`config.mk`:
```
export PLATFORM = asap7
export DESIGN_NAME = mux_nx1_scan_reg
export DESIGN_NICKNAME = d
export VERILOG_FILES = /design/src/rtl/mux_nx1_scan_reg.sv
export SDC_FILE = /design/constraint.sdc
export NUM_CORES = 1
export LEC_CHECK = 0
export BUFFER_PORTS_ARGS = -buffer_cell BUFx2_ASAP7_75t_R
export CAP_MARGIN = 20
export CORE_MARGIN = 1.2
export CORE_UTILIZATION = 40
export CORNER = BC
export DETAILED_ROUTE_END_ITERATION = 8
export GPL_ROUTABILITY_DRIVEN = 0
export SKIP_LAST_GASP = 1
export SYNTH_ARGS = -nofsm -noshare
export SYNTH_HDL_FRONTEND = slang
export SYNTH_SLANG_ARGS = --single-unit
```
`constraint.sdc`:
```
# times in ps, capacitances in fF
create_clock -name clk -period 300 [get_ports clk]
set_clock_uncertainty 5 [all_clocks]
set_input_delay 60 -clock clk [delete_from_list [all_inputs] [get_ports clk]]
set_output_delay 60 -clock clk [all_outputs]
set_load 1 [all_outputs]
```
`src/rtl/mux_nx1_scan_reg.sv`:
```
// mux_nx1_scan_reg
//   Parametrised N_CH-channel, WIDTH-bit registered multiplexer with a valid/ready output.
//   MANUAL mode (mode=0): the channel named by sel is captured whenever the output slot is free.
//   SCAN mode (mode=1): channels are captured round-robin (0..N_CH-1, wrap). The gap between
//   captures is set by dwell: with no stall, there is one capture every dwell+1 clocks.
//   Each captured sample appears on dout/ch_out one clock after the capture decision.
//   It is held stable while out_valid && !out_ready.
//
// Ports
//   clk        rising-edge clock
//   rst        synchronous reset, active-high (wins over everything)
//   din        flattened channels, channel k = din[k*WIDTH +: WIDTH]
//   sel        channel select (MANUAL only)
//   mode       0 = MANUAL, 1 = SCAN
//   en         capture enable
//   dwell      SCAN idle cycles between captures
//   out_ready  consumer accepts dout this cycle
//   out_valid  dout/ch_out hold a sample
//   dout       captured sample
//   ch_out     channel index of dout
//   sel_err    one-clock pulse: MANUAL capture attempted with sel >= N_CH
module mux_nx1_scan_reg #(
  parameter int unsigned N_CH    = 8,
  parameter int unsigned WIDTH   = 1,
  parameter int unsigned DWELL_W = 4,
  localparam int unsigned SEL_W  = $clog2(N_CH)
) (
  input  logic                  clk,
  input  logic                  rst,
  input  logic [N_CH*WIDTH-1:0] din,
  input  logic [SEL_W-1:0]      sel,
  input  logic                  mode,
  input  logic                  en,
  input  logic [DWELL_W-1:0]    dwell,
  input  logic                  out_ready,
  output logic                  out_valid,
  output logic [WIDTH-1:0]      dout,
  output logic [SEL_W-1:0]      ch_out,
  output logic                  sel_err
);

  localparam logic [SEL_W:0]   NChW   = (SEL_W + 1)'(N_CH);
  localparam logic [SEL_W-1:0] LastCh = SEL_W'(N_CH - 1);

  typedef enum logic [1:0] {StIdle, StWait, StCapt} scan_state_e;

  scan_state_e          state_q, state_d;
  logic [SEL_W-1:0]     scan_ptr_q, scan_ptr_d;
  logic [DWELL_W-1:0]   dwell_cnt_q, dwell_cnt_d;
  logic                 mode_q;
  logic                 out_valid_q, out_valid_d;
  logic [WIDTH-1:0]     dout_q, dout_d;
  logic [SEL_W-1:0]     ch_out_q, ch_out_d;
  logic                 sel_err_q, sel_err_d;

  logic                 mode_rise;
  logic [SEL_W-1:0]     ptr_cur;
  logic [DWELL_W-1:0]   cnt_cur;
  logic                 slot_free;
  logic                 tick;
  logic                 sel_ok;
  logic                 load;
  logic [SEL_W-1:0]     cap_ch;
  logic [WIDTH-1:0]     cap_data;

  // Entering SCAN restarts the sweep at channel 0. The restart takes effect in the same
  // cycle, so a dwell of 0 captures channel 0 on the first SCAN clock.
  assign mode_rise = mode && !mode_q;
  assign ptr_cur   = mode_rise ? '0 : scan_ptr_q;
  assign cnt_cur   = mode_rise ? '0 : dwell_cnt_q;

  assign slot_free = !out_valid_q || out_ready;
  // Using >= rather than == means that lowering dwell below the running count ends the wait.
  assign tick      = !mode || (cnt_cur >= dwell);
  assign sel_ok    = ({1'b0, sel} < NChW);
  assign load      = en && tick && slot_free && (mode || sel_ok);
  assign cap_ch    = mode ? ptr_cur : sel;

  always_comb begin
    cap_data = '0;
    for (int unsigned k = 0; k < N_CH; k++) begin
      if (cap_ch == SEL_W'(k)) begin
        cap_data = din[k*WIDTH +: WIDTH];
      end
    end
  end

  // Scan sequencer. The IDLE state is treated as the first counting cycle of WAIT.
  // This gives dwell+1 clocks from enable to the first capture.
  always_comb begin
    state_d     = state_q;
    scan_ptr_d  = ptr_cur;
    dwell_cnt_d = cnt_cur;

    if (!(mode && en)) begin
      state_d     = StIdle;
      dwell_cnt_d = '0;
    end else begin
      unique case (state_q)
        StIdle, StWait, StCapt: begin
          if (!tick) begin
            dwell_cnt_d = cnt_cur + 1'b1;
            state_d     = StWait;
          end else if (!slot_free) begin
            // Dwell done but the consumer is stalling: park with count held.
            state_d = StCapt;
          end else begin
            scan_ptr_d  = (ptr_cur == LastCh) ? '0 : ptr_cur + 1'b1;
            dwell_cnt_d = '0;
            state_d     = StWait;
          end
        end
        default: state_d = StIdle;
      endcase
    end
  end

  // Output register and handshake.
  always_comb begin
    out_valid_d = out_valid_q;
    dout_d      = dout_q;
    ch_out_d    = ch_out_q;
    sel_err_d   = en && !mode && slot_free && !sel_ok;

    if (load) begin
      out_valid_d = 1'b1;
      dout_d      = cap_data;
      ch_out_d    = cap_ch;
    end else if (out_ready) begin
      out_valid_d = 1'b0;
    end
  end

  always_ff @(posedge clk) begin
    if (rst) begin
      state_q     <= StIdle;
      scan_ptr_q  <= '0;
      dwell_cnt_q <= '0;
      mode_q      <= 1'b0;
      out_valid_q <= 1'b0;
      dout_q      <= '0;
      ch_out_q    <= '0;
      sel_err_q   <= 1'b0;
    end else begin
      state_q     <= state_d;
      scan_ptr_q  <= scan_ptr_d;
      dwell_cnt_q <= dwell_cnt_d;
      mode_q      <= mode;
      out_valid_q <= out_valid_d;
      dout_q      <= dout_d;
      ch_out_q    <= ch_out_d;
      sel_err_q   <= sel_err_d;
    end
  end

  assign out_valid = out_valid_q;
  assign dout      = dout_q;
  assign ch_out    = ch_out_q;
  assign sel_err   = sel_err_q;

endmodule

```
; ---- Yosys cells after proc, flatten, opt, wreduce, memory -nomap -nowiden
; Cells that the tools add are included.
[classes]
n_eq_ne = 10
n_reduce_logical = 16
n_addsub = 2
muxes = 23
magnitude_cmp = 1
bitwise = 3
[ops]
columns = operator, n
row1 = 2-to-1 mux 3 bit, 7
row2 = 2-to-1 mux 4 bit, 4
row3 = equality test 3 bit (second input constant), 5
row4 = 2-to-1 mux 1 bit, 11
row5 = equality test 3 x 2 -> 1 bit (second input constant), 2
row6 = OR reduction 3 bit, 2
row7 = adder 4 x 1 -> 4 bit (second input constant), 1
row8 = greater-or-equal comparator 4 bit, 1
row9 = logical AND 1 bit, 4
row10 = OR reduction 4 bit, 1
row11 = adder 3 x 1 -> 3 bit (second input constant), 1
row12 = equality test 3 x 1 -> 1 bit (second input constant), 1
row13 = zero test 1 bit, 3
row14 = zero test 3 bit, 1
row15 = inverter 1 bit, 3
row16 = equality test 2 x 1 -> 1 bit (second input constant), 1
row17 = equality test 2 bit (second input constant), 1
row18 = zero test 2 bit, 1
row19 = logical OR 1 bit, 2
row20 = 2-to-1 mux 2 bit, 1
row21 = nonzero test 2 bit, 1
row22 = OR reduction 2 bit, 1
[word_totals]
regBits = 15
output_inout_bits = 6
elab_cells = 63
in_bits = 20

; ---- Longest topological paths before layout
; Gate-level depths: netlist of the first run.
[logic_depth]
depth_word = 13
depth_mapped = 7
depth_no_buf = 5

; ---- Worst setup path after synthesis of the first run
; Ideal clock, no wire load.
[synth_path]
kind = input to register
from = in mode
to = reg scan_ptr_q[2]
arrival_time_ps = 198.5
stages = 7
path_buffers = 2
t_required_ps = 279.6
path_slack_ps = 81.1
setup_ps = 15.4
path_cell_list = BUFx6f AND2x4 AO221x1 BUFx6f OR5x1 OR3x1 AOI21x1
[synth_between]
elab_chain_len = 8
word_cells_on_any_way = 14
classes_between = add/sub (1) / order compare (1) / eq/ne (1) / mux (7) / reduce/logical (4)
[synth_lines]
columns = item, line_no
row1 = start: declaration, 32  ; input logic mode,
row2 = logical AND 1 bit, 68  ; assign mode_rise = mode && !mode_q;
row3 = 2-to-1 mux 3 bit, 69  ; assign ptr_cur = mode_rise ? '0 : scan_ptr_q;
row4 = adder 3 x 1 -> 3 bit / equality test 3 bit (equally long branches), 108  ; scan_ptr_d = (ptr_cur == LastCh) ? '0 : ptr_cur + 1'b1;
row5 = 2-to-1 mux 3 bit, 108
row6 = 2-to-1 mux 3 bit, 104  ; end else if (!slot_free) begin
row7 = 2-to-1 mux 3 bit, 101  ; if (!tick) begin
row8 = 2-to-1 mux 3 bit, 99  ; unique case (state_q)
row9 = 2-to-1 mux 3 bit (*), 95  ; if (!(mode && en)) begin
row10 = end signal: assignment, 146  ; scan_ptr_q <= scan_ptr_d;
row11 = end: declaration, 48  ; logic [SEL_W-1:0] scan_ptr_q, scan_ptr_d;
; Every way passes the cells marked *; elsewhere a longest branch is shown, timed or not.
; A chain may end at the register's enable or synchronous reset.

; ---- Worst setup path after layout of the first run
[layout_path]
from = reg mode_q
to = reg scan_ptr_q[2]
[layout_between]
elab_chain_len = 9
word_cells_on_any_way = 13
classes_between = add/sub (1) / order compare (1) / eq/ne (1) / mux (7) / reduce/logical (3)
[layout_lines]
columns = item, line_no
row1 = start: declaration, 50  ; logic mode_q;
row2 = start signal: assignment, 148  ; mode_q <= mode;
row3 = zero test 1 bit (*), 68
row4 = logical AND 1 bit (*), 68
row5 = 2-to-1 mux 3 bit, 69
row6 = adder 3 x 1 -> 3 bit / equality test 3 bit (equally long branches), 108
row7 = 2-to-1 mux 3 bit, 108
row8 = 2-to-1 mux 3 bit, 104
row9 = 2-to-1 mux 3 bit, 101
row10 = 2-to-1 mux 3 bit, 99
row11 = 2-to-1 mux 3 bit (*), 95
; Marked as above.

==> results.cfg, run 1 <==
[clock_tree]
tritoncts = built
holdBufCountCts = 0
clk_pin_slew_worst_paths_ps = 21
insertion_delay_ps = 32
clock_sinks = 15
cts.repair.resized = 0
cts_max_level = 1
cts-root-buf = BUFx2
cts_buffers = 3
cts_setup_buffers = 0
clk_path_buf_depth = 2

[routing]
wl_m2_um = 145
ant_nets = 0
dr.pass1.iters = 2
via_per_inst = 6.418
wl_m4_um = 26
drc = 0
via_count = 1290
wl_m3_um = 135
routed_wl_um = 322
drtIter0Drc = 46
wire_per_inst_um = 1.602

[yosys]
netlist_area_um2 = 16.99
synth-simple-area-share = 0.2627
yosysWarnings = 1
synth-compound-area-share = 0.3931
syn_area_per_cell_um2 = 0.1258
yosys.area_share.xor_xnor = 0.009442
synth_adder_area_share = 0
synth.area.top_cells = DFFHQNx1, AO21x1, AOI221x1, OA211x2, NAND2x1
syn-num-nets = 155
synth_comb_area_leader = compound AO/OA/AOI/OAI gates
seq_area_frac_synth = 0.2575
synth_cell_types = 34
ys.flop_type = DFFHQNx1
ys_ff_latch = 15
yosys.area.top_type = DFFHQNx1
synth_cells = 135
synth_top_area_frac = 0.2575
async_reset_ff_frac = 0

[die]
die_w_um = 8.916
coreArea_um2 = 39.91
die_h_um = 8.916
rows = 23
start_util = 0.4257
boundaryPins = 26
dieArea_um2 = 79.50

[worst_setup_path]
required_ps = 320
worst-path-max-fanout = 14
arrival_ps = 252
end_kind = flop
path_class = reg -> reg
cp-start-kind = flop

[global_route]
grt_use_total = 0.05085
grt_pass1_vias = 1235
grt_pass1_wl_um = 522
overflow = 0
grt_max_degree = 20

[finish]
fin_cells = 201
antenna_cells = 0
final_cell_mix = BUFx2, DFFHQNx1, AO21x1
syn_to_final_growth_pct = 15.62
fillers = 228
layout.nets = 176
mostFrequentLayoutCell = BUFx2
final_layout_size_suffix_gt1_frac = 0.3935

[power_and_ir_drop]
peakVddDrop_mv = 1.923
p_leak_uw = 0.01064
power_density_nw_per_um2 = 8328

[placed_design]
port-buffer-count = 24
dpl.cell_count = 197
dp_hpwl_um = 259.2

[timing]
rsz0062_at_grt = no
worst_pin_slew_ps = 83.18
slew_violations = 0
max_freq_ghz = 4.317
setup_tns_ps = 0
slew_headroom = 0.7401
fin_crit_sh = 0.7721
fin_crit_ps = 231.6
hold_viol = 0
setup_violations = 0

[worst_hold_path]
min_path_type = in -> reg

[run]
drv_cap = 0

[outcome]
status = finished, final reports clean
[routing by layer]
| metal | track usage | share of wire |
|---|---|---|
| M7 | 0 | 0 |
| M6 | 0 | 0 |
| M5 | 0.02444 | 0.050 |
| M4 | 0.01512 | 0.081 |
| M3 | 0.08692 | 0.42 |
| M2 | 0.1233 | 0.45 |
[Yosys cell counts, types with 2 or more instances]
cell type and number:
NOR2x1 7, NAND2x1 7, AO21x1 13, AND2x2 6, INVx1 11, OR2x2 6
AO22x1 2, AOI21x1 5, OAI21x1 3, AND4x1 3, OA211x2 7, OR4x1 3
AO211x2 2, DFFHQNx1 15, OA21x2 6, AND3x1 4, BUFx2 6, BUFx6f 2
OR3x1 6, AOI211x1 2, AOI221x1 5, AOI22x1 2
[flip-flops by register name, indices dropped and copies added (netlist names)]
name,flops
ch_out,3
dout,1
dwell_cnt_q,4
mode_q,1
out_valid,1
scan_ptr_q,3
state_q,2
[worst paths after layout]
kind / startpoint / endpoint / slack (ps) / cells after the start
max: mode_q / scan_ptr_q[2] / 68 / 5
max reg2reg: mode_q / scan_ptr_q[2] / 68 / 5
min reg2reg: ch_out[2] / ch_out[2] / 36 / 1
min: rst / scan_ptr_q[2] / 32 / 2
[final cells by class]
| class | count | area [µm²] | area share |
|---|---|---|---|
| Clock buffer | 4 | 0.2916 | 0.01485 |
| Tie cell | 1 | 0.04374 | 0.002227 |
| Timing Repair Buffer | 24 | 1.750 | 0.08909 |
| Inverter | 12 | 0.5395 | 0.02747 |
| Multi-Input combinational cell | 99 | 11.30 | 0.5754 |
| Tap cell | 46 | 1.341 | 0.06830 |
| Sequential cell | 15 | 4.374 | 0.2227 |
[through the flow]
| stage | power, µW | worst slack, ps | hold WS, ps | utilization | cell area, µm² |
|---|---|---|---|---|---|
| 2_1_floorplan | 113.4 | 81.08 | 33.79 | - | 16.99 |
| 3_5_place_dp | 123.6 | 46.55 | 35.64 | 0.4848 | 19.35 |
| 6_report | 163.6 | 68.36 | 32.22 | 0.4921 | 19.64 |
| 4_1_cts | 164.5 | 69.78 | 31.95 | 0.4921 | 19.64 |
| 5_1_grt | 168.7 | 62.50 | 31.95 | 0.4921 | 19.64 |
| 3_3_place_gp | 123.3 | 48.67 | 35.27 | 0.4848 | 19.35 |
[kinds of logic (layout without fill, tap and decap cells)]
group                  Yosys count  after routing
AO/OA/AOI/OAI                   51             51
XOR/XNOR                         1              1
buffers and inverters           20             40
flip-flops                      15             15
other                            1              1
AND/OR/NAND/NOR                 47             47
[where the power goes]
group | leakage [µW] | switching (µW) | total (µW) | internal [µW]
Clock | 0.000174 | 25.2 | 43.0 | 17.8
Sequential | 0.00246 | 2.54 | 80.5 | 78.0
Combinational | 0.00801 | 20.7 | 40.0 | 19.3
Total | 0.0106 | 48.4 | 164 | 115
[worst max-delay path, stage by stage (launching register included)]
cell and delay [ps]:
DFFHQNx1 71, AND2x4 33, AO221x1 35, OR5x1 43, OR3x1 26, AOI21x1 9
Power figures use the tool's default switching activity.
==> run 2, diff against run 1 <==
clock period = 190 ps   (was 300 ps; I/O delays follow)
==> run 2 against run 1 <==
Effect of this change:
- critical path depth did not move
- combinational power rose by 91%
- register-to-register slack got worse by 66 ps
- non-clock buffer count rose by 20
- total power rose by 84%
- maximum frequency rose by 24%
- critical path type unchanged
- largest cell class unchanged
- largest power group unchanged
==> results.cfg, run 2 (synthesis gave the netlist of run 1 again) <==
[routing]
wl_m3_um = 175
via_count = 1419
dr.pass1.iters = 2
wl_m2_um = 146
routed_wl_um = 362
wire_per_inst_um = 1.638
via_per_inst = 6.421
drtIter0Drc = 37
drc = 0
wl_m4_um = 24
ant_nets = 0

[timing]
fin_crit_sh = 0.9870
hold_viol = 0
slew_headroom = 0.8752
setup_ws_ps = 2.468
max_freq_ghz = 5.332
setup_violations = 0
whs_ps = 9.552
rsz0062_at_grt = yes
slew_violations = 0
fin_crit_ps = 187.5
worst_pin_slew_ps = 39.93

[clock_tree]
clock_sinks = 15
clk_pin_slew_worst_paths_ps = 22
tritoncts = built
cts_buffers = 3
cts_max_level = 1
cts-root-buf = BUFx2
insertion_delay_ps = 33
clk_path_buf_depth = 2

[power_and_ir_drop]
peakVddDrop_mv = 4.591
power_density_nw_per_um2 = 13850
pwr-share-seq = 0.417
p_leak_uw = 0.01312
p_clk_frac = 0.328
switchingPower_uw = 81.34
p_sw_frac = 0.2708
p_int_uw = 219.0
power_frac_comb = 0.255

[finish]
layout.nets = 196
final_cell_mix = BUFx2, BUFx3, DFFHQNx1
largest_register = dwell_cnt_q
stdcell_area_um2 = 21.68
fin_cells = 221
largest_register_ffs = 4
syn_to_final_growth_pct = 27.64
final_layout_size_suffix_gt1_frac = 0.4686
antenna_cells = 0
mostFrequentLayoutCell = BUFx2

[die]
dieArea_um2 = 79.50
boundaryPins = 26
start_util = 0.4257
coreArea_um2 = 39.91
die_w_um = 8.916
die_h_um = 8.916
rows = 23

[global_route]
grt_max_degree = 11
overflow = 0
grt_pass1_vias = 1388
grt_use_total = 0.05932
grt_pass1_wl_um = 611

[placed_design]
dpl.cell_count = 215
dp_slack_ps = -11.09
dp_hpwl_um = 299.9
placed_cell_area_um2 = 20.98
port-buffer-count = 24

[worst_setup_path]
worst-path-max-fanout = 4
path_class = reg -> reg
required_ps = 211
r2r_setup_slack_ps = 2
arrival_ps = 208
path_cells = AND2x4 > AO221x2 > OR5x1 > OR3x1 > AOI21x1
end_kind = flop
cp_slowest_cell = DFFHQNx1
cp-start-kind = flop
slowest_delay_ps = 47

[run]
drv_cap = 0

[outcome]
status = finished, final reports clean

[worst_hold_path]
min_path_type = in -> reg
[run 2: power by group through the flow]
stage / logic [µW] / clock network [µW] / registers (µW)
floorplan: 50.3 / 0 / 130
global placement: 74.4 / 0 / 130
detailed placement: 75.3 / 0 / 130
CTS: 76.7 / 99.0 / 125
global route: 80.5 / 104 / 125
finish: 76.6 / 98.7 / 125
[run 2: area by class of cell]
cell class | count | area [µm²]
fillers | 202 | 18.23
multi-input cells | 99 | 11.31
flip-flops and latches | 15 | 4.374
repair buffers | 44 | 3.616
well taps | 46 | 1.341
inverters | 12 | 0.5395
clock buffers | 4 | 0.4520
tie cells | 1 | 0.04374
[run 2: worst paths after layout]
kind,from,to,cells after the start
min,rst,scan_ptr_q[2],2
max reg2reg,mode_q,scan_ptr_q[2],5
min reg2reg,ch_out[2],ch_out[2],1
max,mode_q,scan_ptr_q[2],5
[run 2: timing repair]
item	in CTS	in global routing
hold endpoints to repair	0	0
pin swaps	2	2
hold buffers	0	0
setup endpoints to repair	1	5
setup buffers	2	0
gates resized for setup	1	0
[run 2: worst max-delay path, delay by kind of cell (launching register included)]
family / cells / cell delay (ps)
AND/OR/NAND/NOR: 3 / 89
flip-flops: 1 / 47
AO/OA/AOI/OAI: 2 / 38
[run 2: routing by layer]
| metal | vias to the layer above | part of all wire | global-route usage |
|---|---|---|---|
| M2 | 762 | 0.40 | 0.1345 |
| M4 | 19 | 0.066 | 0.01721 |
| M3 | 62 | 0.48 | 0.1139 |
| M6 | 0 | 0 | 0 |
| M5 | 0 | 0.041 | 0.02281 |
| M7 | - | 0 | 0 |
| M1 | 576 | - | - |
[run 2: through the flow]
stage	TNS (ps)	util	total power, µW
floorplan	-4.918	-	180.0
global placement	-41.53	0.5258	204.3
detailed placement	-56.21	0.5258	205.2
CTS	0	0.5433	300.8
global route	-12.23	0.5433	309.5
finish	0	0.5433	300.4
==> run 3, diff against run 2 <==
CORE_UTILIZATION = 50   (was 40)
PLACE_DENSITY = 0.77   (was unset)
REMOVE_ABC_BUFFERS = 1   (was unset)
==> run 3 against run 2 <==
Effect of this change:
- clock power down 31%
- clock-buffer cell count did not move
- the flow now finishes with violations (negative setup slack)
- sequential power hardly changed
- largest power group unchanged
- highest routed layer unchanged
- setup slack lost 6.7 ps
==> results.cfg, run 3 (synthesis gave the netlist of run 1 again) <==
[finish]
largest_register_ffs = 4
layout.nets = 198
fin_cells = 219
largest_register = dwell_cnt_q
syn_to_final_growth_pct = 26.78
mostFrequentLayoutCell = BUFx2
antenna_cells = 0
final_cell_mix = BUFx2, BUFx3, DFFHQNx1
final_layout_size_suffix_gt1_frac = 0.4802

[timing]
fin_crit_ps = 194.3
whs_ps = 8.932
setup_violations = 1
setup_tns_ps = -4.275
rsz0062_at_grt = yes
hold_viol = 0
setup_ws_ps = -4.275
worst_pin_slew_ps = 41.35
max_freq_ghz = 5.147
slew_violations = 0
fin_crit_sh = 1.023
slew_headroom = 0.8708

[clock_tree]
cts-root-buf = BUFx2
clk_pin_slew_worst_paths_ps = 20
clock_sinks = 15
tritoncts = built
holdBufCountCts = 0
clk_path_buf_depth = 2
cts_buffers = 3
cts_max_level = 1
insertion_delay_ps = 32

[worst_setup_path]
crit_family = simple AND/OR/NAND/NOR gates
cp-start-kind = flop
critPathBufInv = 1
path_class = reg -> reg
required_ps = 209
rr_startpoint = dwell_cnt_q[2]
slowest_delay_ps = 44
worst-path-max-fanout = 4
path_cells = BUFx3 > OA222x2 > AO21x1 > OR5x1 > OR3x1 > AOI21x1
cp-startpoint = dwell_cnt_q[2]
arrival_ps = 213
end_kind = flop
cp_slowest_cell = DFFHQNx2

[routing]
drtIter0Drc = 30
drc = 0
via_count = 1385
wire_per_inst_um = 1.580
dr.pass1.iters = 2
ant_nets = 0
via_per_inst = 6.324
routed_wl_um = 346

[global_route]
grt_max_degree = 12
grt_pass1_wl_um = 572
overflow = 0
grt_use_total = 0.06455
grt_pass1_vias = 1374

[power_and_ir_drop]
peakVddDrop_mv = 7.343
power_density_nw_per_um2 = 12540
p_leak_uw = 0.01314
totalPowerFinal_uw = 270.1

[die]
start_util = 0.5185
boundaryPins = 26
rows = 21
die_w_um = 8.228
coreArea_um2 = 32.76
dieArea_um2 = 67.70
die_h_um = 8.228

[placed_design]
dpl.cell_count = 209
dp_slack_ps = -9.573
dp_hpwl_um = 288.3
port-buffer-count = 24

[outcome]
violations = negative setup slack
status = finished, violations left

[worst_hold_path]
hp-start = rst
min_path_type = in -> reg

[run]
drv_cap = 0
-- run 3: changes by cell type in the layout (fill, tap and decap cells not counted), sizes merged --
cell / delta
BUF: +2
-- run 3: cell type report --
class | instances | area, µm²
fillers | 180 | 11.23
repair buffers | 46 | 3.732
clock buffers | 4 | 0.2916
flip-flops and latches | 15 | 4.389
inverters | 12 | 0.5395
tie cells | 1 | 0.04374
well taps | 42 | 1.225
multi-input cells | 99 | 11.31
-- run 3: path summary, 6_finish.rpt --
kind                   end  depth (start not counted)  slack [ps]
min          scan_ptr_q[2]                          2           9
max          scan_ptr_q[2]                          6          -4
max reg2reg  scan_ptr_q[2]                          6          -4
min reg2reg      ch_out[2]                          1          36
-- run 3: metal layers --
layer,routed length [µm],up-vias,part of all wire,global-route usage
M5,19,0,0.055,0.03099
M3,171,68,0.49,0.1374
M1,-,580,-,-
M7,0,-,0,0
M4,26,19,0.075,0.01584
M2,129,718,0.37,0.1297
M6,0,0,0,0
-- run 3: worst reg2reg max path: stages (launching register included) --
cell	delay, ps
DFFHQNx2	44
BUFx3	18
OA222x2	23
AO21x1	17
OR5x1	43
OR3x1	26
AOI21x1	9
-- run 3: metrics by stage --
| step | area [µm²] | util |
|---|---|---|
| 3_5_place_dp | 20.69 | 0.6315 |
| 2_1_floorplan | 16.26 | - |
| 5_1_grt | 21.53 | 0.6573 |
| 4_1_cts | 21.18 | 0.6466 |
| 6_report | 21.53 | 0.6573 |
| 3_3_place_gp | 20.69 | 0.6315 |
-- run 3: where the power goes --
part           switching (µW)  leakage [µW]  internal, µW
Clock                    39.6      0.000174          28.1
Combinational            37.1        0.0105          39.9
Sequential               2.22       0.00250           123
-- run 3: what timing repair did --
item                                    4_1_cts  5_1_grt
endpoints found under the setup margin        1        7
pin swaps                                     3        3
resized for setup                             2        0
setup buffers                                 2        4
